<file path="config.mk">
export PLATFORM = ihp-sg13g2
export DESIGN_NAME = rvfi_compare
export DESIGN_NICKNAME = d
export VERILOG_FILES = /design/src/rtl/rvfi_compare.sv
export SDC_FILE = /design/constraint.sdc
export NUM_CORES = 2
export LEC_CHECK = 0
export ABC_AREA = 1
export BUFFER_PORTS_ARGS = -buffer_cell sg13g2_buf_4
export CORE_MARGIN = 22
export CORE_UTILIZATION = 55
export CTS_CLUSTER_DIAMETER = 50
export DETAILED_ROUTE_END_ITERATION = 7
export PLACE_DENSITY_LB_ADDON = 0.25
export SYNTH_ARGS = -nofsm -noshare
export SYNTH_HDL_FRONTEND = slang
export SYNTH_SLANG_ARGS = --single-unit
</file>
<file path="constraint.sdc">
create_clock -name clk -period 2.45 [get_ports clk]
set_input_delay 0.49 -clock clk [delete_from_list [all_inputs] [get_ports clk]]
set_output_delay 0.49 -clock clk [all_outputs]
set_load 0.1 [all_outputs]
</file>
<file path="src/rtl/rvfi_compare.sv">
// Pairs DUT and reference-model RVFI retirements through two in-order FIFOs
// and reports per-pair field mismatches, match/mismatch counts, drops and stalls.
module rvfi_compare #(
  parameter int unsigned XLEN    = 32,
  parameter int unsigned DEPTH   = 8,
  parameter int unsigned TIMEOUT = 1024
) (
  input  logic            clk,
  input  logic            reset_n,
  input  logic            dut_valid,
  input  logic [63:0]     dut_order,
  input  logic [31:0]     dut_insn,
  input  logic [XLEN-1:0] dut_pc,
  input  logic [4:0]      dut_rd_addr,
  input  logic [XLEN-1:0] dut_rd_wdata,
  input  logic            dut_trap,
  input  logic            dut_intr,
  input  logic            ref_valid,
  input  logic [63:0]     ref_order,
  input  logic [31:0]     ref_insn,
  input  logic [XLEN-1:0] ref_pc,
  input  logic [4:0]      ref_rd_addr,
  input  logic [XLEN-1:0] ref_rd_wdata,
  input  logic            ref_trap,
  input  logic            ref_intr,
  output logic            cmp_valid,
  output logic            cmp_mismatch,
  output logic [6:0]      cmp_field_mask,
  output logic [63:0]     cmp_order,
  output logic [31:0]     match_cnt,
  output logic [31:0]     mismatch_cnt,
  output logic            dut_overflow,
  output logic            ref_overflow,
  output logic            timeout_err
);

  localparam int unsigned AW = $clog2(DEPTH);

  typedef struct packed {
    logic [63:0]     order;
    logic [31:0]     insn;
    logic [XLEN-1:0] pc;
    logic [4:0]      rd_addr;
    logic [XLEN-1:0] rd_wdata;
    logic            trap;
    logic            intr;
  } entry_t;

  entry_t      dut_mem [DEPTH];
  entry_t      ref_mem [DEPTH];
  logic [AW:0] dut_wp, dut_rp, ref_wp, ref_rp;
  logic        dut_empty, dut_full, ref_empty, ref_full;
  logic        pop, dut_push, ref_push;
  entry_t      dut_in, ref_in, dut_head, ref_head;
  logic [6:0]  mask_d;
  logic [31:0] tmo_cnt;

  assign dut_in = '{dut_order, dut_insn, dut_pc, dut_rd_addr, dut_rd_wdata, dut_trap, dut_intr};
  assign ref_in = '{ref_order, ref_insn, ref_pc, ref_rd_addr, ref_rd_wdata, ref_trap, ref_intr};

  assign dut_empty = (dut_wp == dut_rp);
  assign ref_empty = (ref_wp == ref_rp);
  assign dut_full  = (dut_wp[AW] != dut_rp[AW]) && (dut_wp[AW-1:0] == dut_rp[AW-1:0]);
  assign ref_full  = (ref_wp[AW] != ref_rp[AW]) && (ref_wp[AW-1:0] == ref_rp[AW-1:0]);

  assign pop      = !dut_empty && !ref_empty;
  // A full FIFO still accepts a push when its head leaves in the same cycle.
  assign dut_push = dut_valid && (!dut_full || pop);
  assign ref_push = ref_valid && (!ref_full || pop);

  assign dut_head = dut_mem[dut_rp[AW-1:0]];
  assign ref_head = ref_mem[ref_rp[AW-1:0]];

  always_ff @(posedge clk) begin
    if (dut_push) dut_mem[dut_wp[AW-1:0]] <= dut_in;
    if (ref_push) ref_mem[ref_wp[AW-1:0]] <= ref_in;
  end

  always_ff @(posedge clk or negedge reset_n) begin
    if (!reset_n) begin
      dut_wp       <= '0;
      dut_rp       <= '0;
      ref_wp       <= '0;
      ref_rp       <= '0;
      dut_overflow <= 1'b0;
      ref_overflow <= 1'b0;
    end else begin
      if (dut_push) dut_wp <= dut_wp + 1'b1;
      if (ref_push) ref_wp <= ref_wp + 1'b1;
      if (pop) begin
        dut_rp <= dut_rp + 1'b1;
        ref_rp <= ref_rp + 1'b1;
      end
      if (dut_valid && !dut_push) dut_overflow <= 1'b1;
      if (ref_valid && !ref_push) ref_overflow <= 1'b1;
    end
  end

  always_comb begin
    mask_d    = '0;
    mask_d[0] = dut_head.order   != ref_head.order;
    mask_d[1] = dut_head.insn    != ref_head.insn;
    mask_d[2] = dut_head.pc      != ref_head.pc;
    mask_d[3] = dut_head.rd_addr != ref_head.rd_addr;
    // Writes to x0 carry no architectural data, so their wdata is ignored.
    mask_d[4] = (dut_head.rd_addr != 5'd0) && (dut_head.rd_wdata != ref_head.rd_wdata);
    mask_d[5] = dut_head.trap    != ref_head.trap;
    mask_d[6] = dut_head.intr    != ref_head.intr;
  end

  always_ff @(posedge clk or negedge reset_n) begin
    if (!reset_n) begin
      cmp_valid      <= 1'b0;
      cmp_mismatch   <= 1'b0;
      cmp_field_mask <= '0;
      cmp_order      <= '0;
    end else begin
      cmp_valid <= pop;
      if (pop) begin
        cmp_mismatch   <= |mask_d;
        cmp_field_mask <= mask_d;
        cmp_order      <= dut_head.order;
      end
    end
  end

  always_ff @(posedge clk or negedge reset_n) begin
    if (!reset_n) begin
      match_cnt    <= '0;
      mismatch_cnt <= '0;
    end else if (cmp_valid) begin
      if (!cmp_mismatch) begin
        if (match_cnt != '1) match_cnt <= match_cnt + 32'd1;
      end else begin
        if (mismatch_cnt != '1) mismatch_cnt <= mismatch_cnt + 32'd1;
      end
    end
  end

  // The error flag rises on the same edge the counter reaches TIMEOUT.
  always_ff @(posedge clk or negedge reset_n) begin
    if (!reset_n) begin
      tmo_cnt     <= '0;
      timeout_err <= 1'b0;
    end else if ((dut_empty && ref_empty) || pop) begin
      tmo_cnt <= '0;
    end else if (TIMEOUT == 0) begin
      if (tmo_cnt != '1) tmo_cnt <= tmo_cnt + 32'd1;
    end else if (tmo_cnt != TIMEOUT) begin
      tmo_cnt <= tmo_cnt + 32'd1;
      if (tmo_cnt + 32'd1 == TIMEOUT) timeout_err <= 1'b1;
    end
  end

endmodule
</file>
==> impl_results.md <==
* Fillers at 17.75k
* Vias in the first global route at 113.1k
* Placement Setup Slack at -591.8 ps
* R2r setup slk at -320 ps
* Final Skew at 21.19 ps
* WL Metal2 at 294.7 mm
* Slew Limit Fails at 0
* Total Routing Usage GR at 0.1479
* RR Endpoint: match_cnt[20]
* Die area at 489,500 sq um
* DP Wirelength at 448.2 mm
* Unrepaired setup endpoints after global routing: yes
* CP startpoint kind: register
* Syn-to-layout area delta at 33.65%
* Beginning of the worst hold path: ref_valid
* Post-synthesis mux area share at 0.006907
* Critical Path Fanout Max at 8
* Hold Violations, Final at 0
* Port bufs at 477
* Status: finished, violations left
* Maxcap violations at 0
* Routed wire length at 589.3 mm
* Post-synth top flop: dfrbpq_1
* Final Setup Violations at 67
* Total CTS buffers at 527
* Via count at 116.3k
* XOR/XNOR Fraction of Synth Area at 0.01345
* CTS Buffer Depth at 4
* Power Density at 697.6 nW/um^2
* Synthesis-stage register bit count at 2,860
* Min-Delay Endpoint: ref_overflow
* Placed cell areas at 286,100 sq um
* Worst Hold Depth at 3
* Hold WS at 235.4 ps
* CTS root buffer: buf_16
* Worst skew pair latency at 490 ps
* Leakage Power at 9722 nW
* # H-tree levels at 6
* Cell Area, Synth at 236,400 sq um
* Sink Count at 2,860
* WL/cell at 30.72 um
* CP required at 2800 ps
* Share of cells above drive strength 1 at 0.1463
* Largest net degree at the start of global routing at 17
* Most numerous cell in the Yosys netlist: nand2_1
* Initial DRC count at 8,188
* Biggest area consumer among synthesized cells: dfrbpq_1
* Post-Syn Area per Cell at 17.09 sq um
* Clk slew on worst S/H paths at 20 ps
* Routability cong. at 0.5294
* Drt first pass iters at 5
* Initial antenna violation count at 3
* # nets final at 19.23k
* Synth cell count leaders: 2,901 x nand2_1, 2,860 x dfrbpq_1, 2,826 x o21ai_1
* Post-route ant nets at 0
* Remaining global-route overflow at 0
* Cells after synthesis at 13.83k
* First-pass GRT wire length at 862.0 mm
* Reg2Reg Depth at 25
* Largest family of logic cells by synthesized area: simple AND/OR/NAND/NOR gates
* Vias/cell at 6.063
* Well Taps at 0
* Metal3 routed WL at 247.1 mm
* Hold WC Path Type: input pin to register
* Crit path kind: register to register
* Max-fanout violation count at 1
* Failing checks: fanout limit, setup timing
* Row count at 173
* FMAX at 0.3607 GHz
* Metal4 WL post-DR at 46.42 mm
* Simple logic cell fraction of the synthesized area at 0.1698
* Worst setup slack after layout at -322.5 ps
* Worst reg2reg path startpoint: match_cnt[1]
* Die outline width at 699.7 um
* Die Ht at 699.7 um
* Compound-Gate Fraction of Synth Area at 0.1679
* Post-route clock period utilization at 1.132
* Arrival time worst endpoint at 3120 ps
* Main area contributors after synthesis: dfrbpq_1 59%, o21ai_1 11%, nand2_1 8.9%
* Initial core utilization at 0.5518
* Post-route setup TNS at -13,410 ps
* Synth warn at 1
* IO Count at 478
* Design area at 316,000 sq um
* Worst slew pin tran at 479.4 ps
* Yosys top cell area share at 0.5926
* Post-layout minimum cycle time at 2772 ps
* DRC viols at 0
* Number of diodes at 0
* Yosys cell types at 36
* Max_slew headroom at 0.8088
* Peak VDD IR at 24.90 mV
* Core area at 428,500 sq um
* Worst setup EP type: register
* TritonCTS clock tree: built
* Post-synthesis sequential area ratio at 0.5926
[through the flow]
stage	total power, mW	cells	util
6_report	220.4	19180	0.7375
5_1_grt	229.2	19180	0.7375
2_1_floorplan	131.2	16510	-
3_5_place_dp	167.0	18260	0.6678
3_3_place_gp	164.8	18230	0.6674
4_1_cts	218.7	19130	0.7343
[cell families (layout without fill, tap and decap cells)]
group                  count (synthesis)  count (layout)
other                                  1            2672
XOR/XNOR                             219             219
AND/OR/NAND/NOR                     4994            4994
buffers and inverters               1696            4375
multiplexers                          90              90
flip-flops                          2860            2860
AO/OA/AOI/OAI                       3974            3974
[power by group]
group	switching [mW]	internal, mW	total, mW
logic	39.6	31.4	71.1
registers	7.17	91.2	98.4
clock network	16.2	34.7	51.0
total	63.0	157	220
[state kept, by name, indices dropped and copies added, names as in the netlist]
name            count
dut_mem          1336
ref_mem          1336
cmp_order          64
match_cnt          32
mismatch_cnt       32
tmo_cnt            32
cmp_field_mask      7
dut_rp              4
dut_wp              4
ref_rp              4
ref_wp              4
cmp_mismatch        1
cmp_valid           1
dut_overflow        1
ref_overflow        1
timeout_err         1
[worst max-delay path, cell delays in order, from the launching register on]
cell and delay [ps]:
dfrbpq_2 190, nand2_2 60, nor2_2 80, nand2_2 80, nor2b_2 90, nand2_2 70, nor2_2 70, nand2_2 70
nor2_2 70, nand4_1 110, buf_2 120, nor2_2 80, nand2_2 80, nor2_2 80, and2_1 110, nand3_1 110
nor4_2 120, buf_1 100, nand3_1 110, nor3_2 130, nand3_1 130, nand3_1 190, buf_2 170, buf_8 100
nand2_2 50, o21ai_1 60
[cell type report]
| class | count | area (sq um) | area share |
|---|---|---|---|
| Sequential cell | 2860 | 140100 | 0.4435 |
| Multi-Input combinational cell | 9277 | 85090 | 0.2693 |
| Timing Repair Buffer | 3027 | 40710 | 0.1288 |
| Clock buffer | 610 | 26350 | 0.08337 |
| Tie cell | 2672 | 19390 | 0.06137 |
| Inverter | 529 | 2903 | 0.009187 |
| Clock inverter | 209 | 1426 | 0.004513 |
[worst max-delay path by stage]
| stage | start | to | slack (ps) |
|---|---|---|---|
| 2_1_floorplan | mismatch_cnt[0] | mismatch_cnt[11] | -400 |
| 3_3_place_gp | dut_rp[1] | cmp_mismatch | -590 |
| 3_5_place_dp | dut_rp[1] | cmp_mismatch | -590 |
| 4_1_cts | dut_rp[1] | cmp_mismatch | -110 |
| 5_1_grt | match_cnt[1] | match_cnt[20] | -480 |
| 6_report | match_cnt[1] | match_cnt[20] | -320 |
[cells in the final DEF (no fill, tap or decap), drive strengths merged, types with 2 or more instances in the layout]
cell type,netlist,final
nor2b,37,37
a22oi,338,338
and2,8,8
nand4,46,46
nand3,633,633
o21ai,2826,2826
a21o,12,12
a21oi,248,248
nor4,27,27
a221oi,550,550
nand2,2939,2939
tiehi,1,2672
xnor2,145,145
inv,529,738
xor2,74,74
nand2b,1090,1090
mux2,90,90
or2,2,2
nor3,51,51
nand3b,7,7
buf,1167,3636
nor2,151,151
dfrbpq,2860,2860
[metal layers]
metal,track usage,share of wire,vias up
Metal4,0.01645,0.079,64
Metal3,0.2271,0.42,4678
Metal1,-,-,57390
Metal2,0.3613,0.50,54180
Metal5,0.0004836,0.0018,-
[repair_timing]
| action | CTS | global route |
|---|---|---|
| setup buffers | 56 | 66 |
| gates resized for setup | 39 | 167 |
| hold endpoints to repair | 1 | 0 |
| endpoints found under the setup margin | 116 | 285 |
| hold buffers | 1 | 0 |
| pin swaps | 20 | 98 |
No activity file was read; power rests on OpenSTA's default activity.
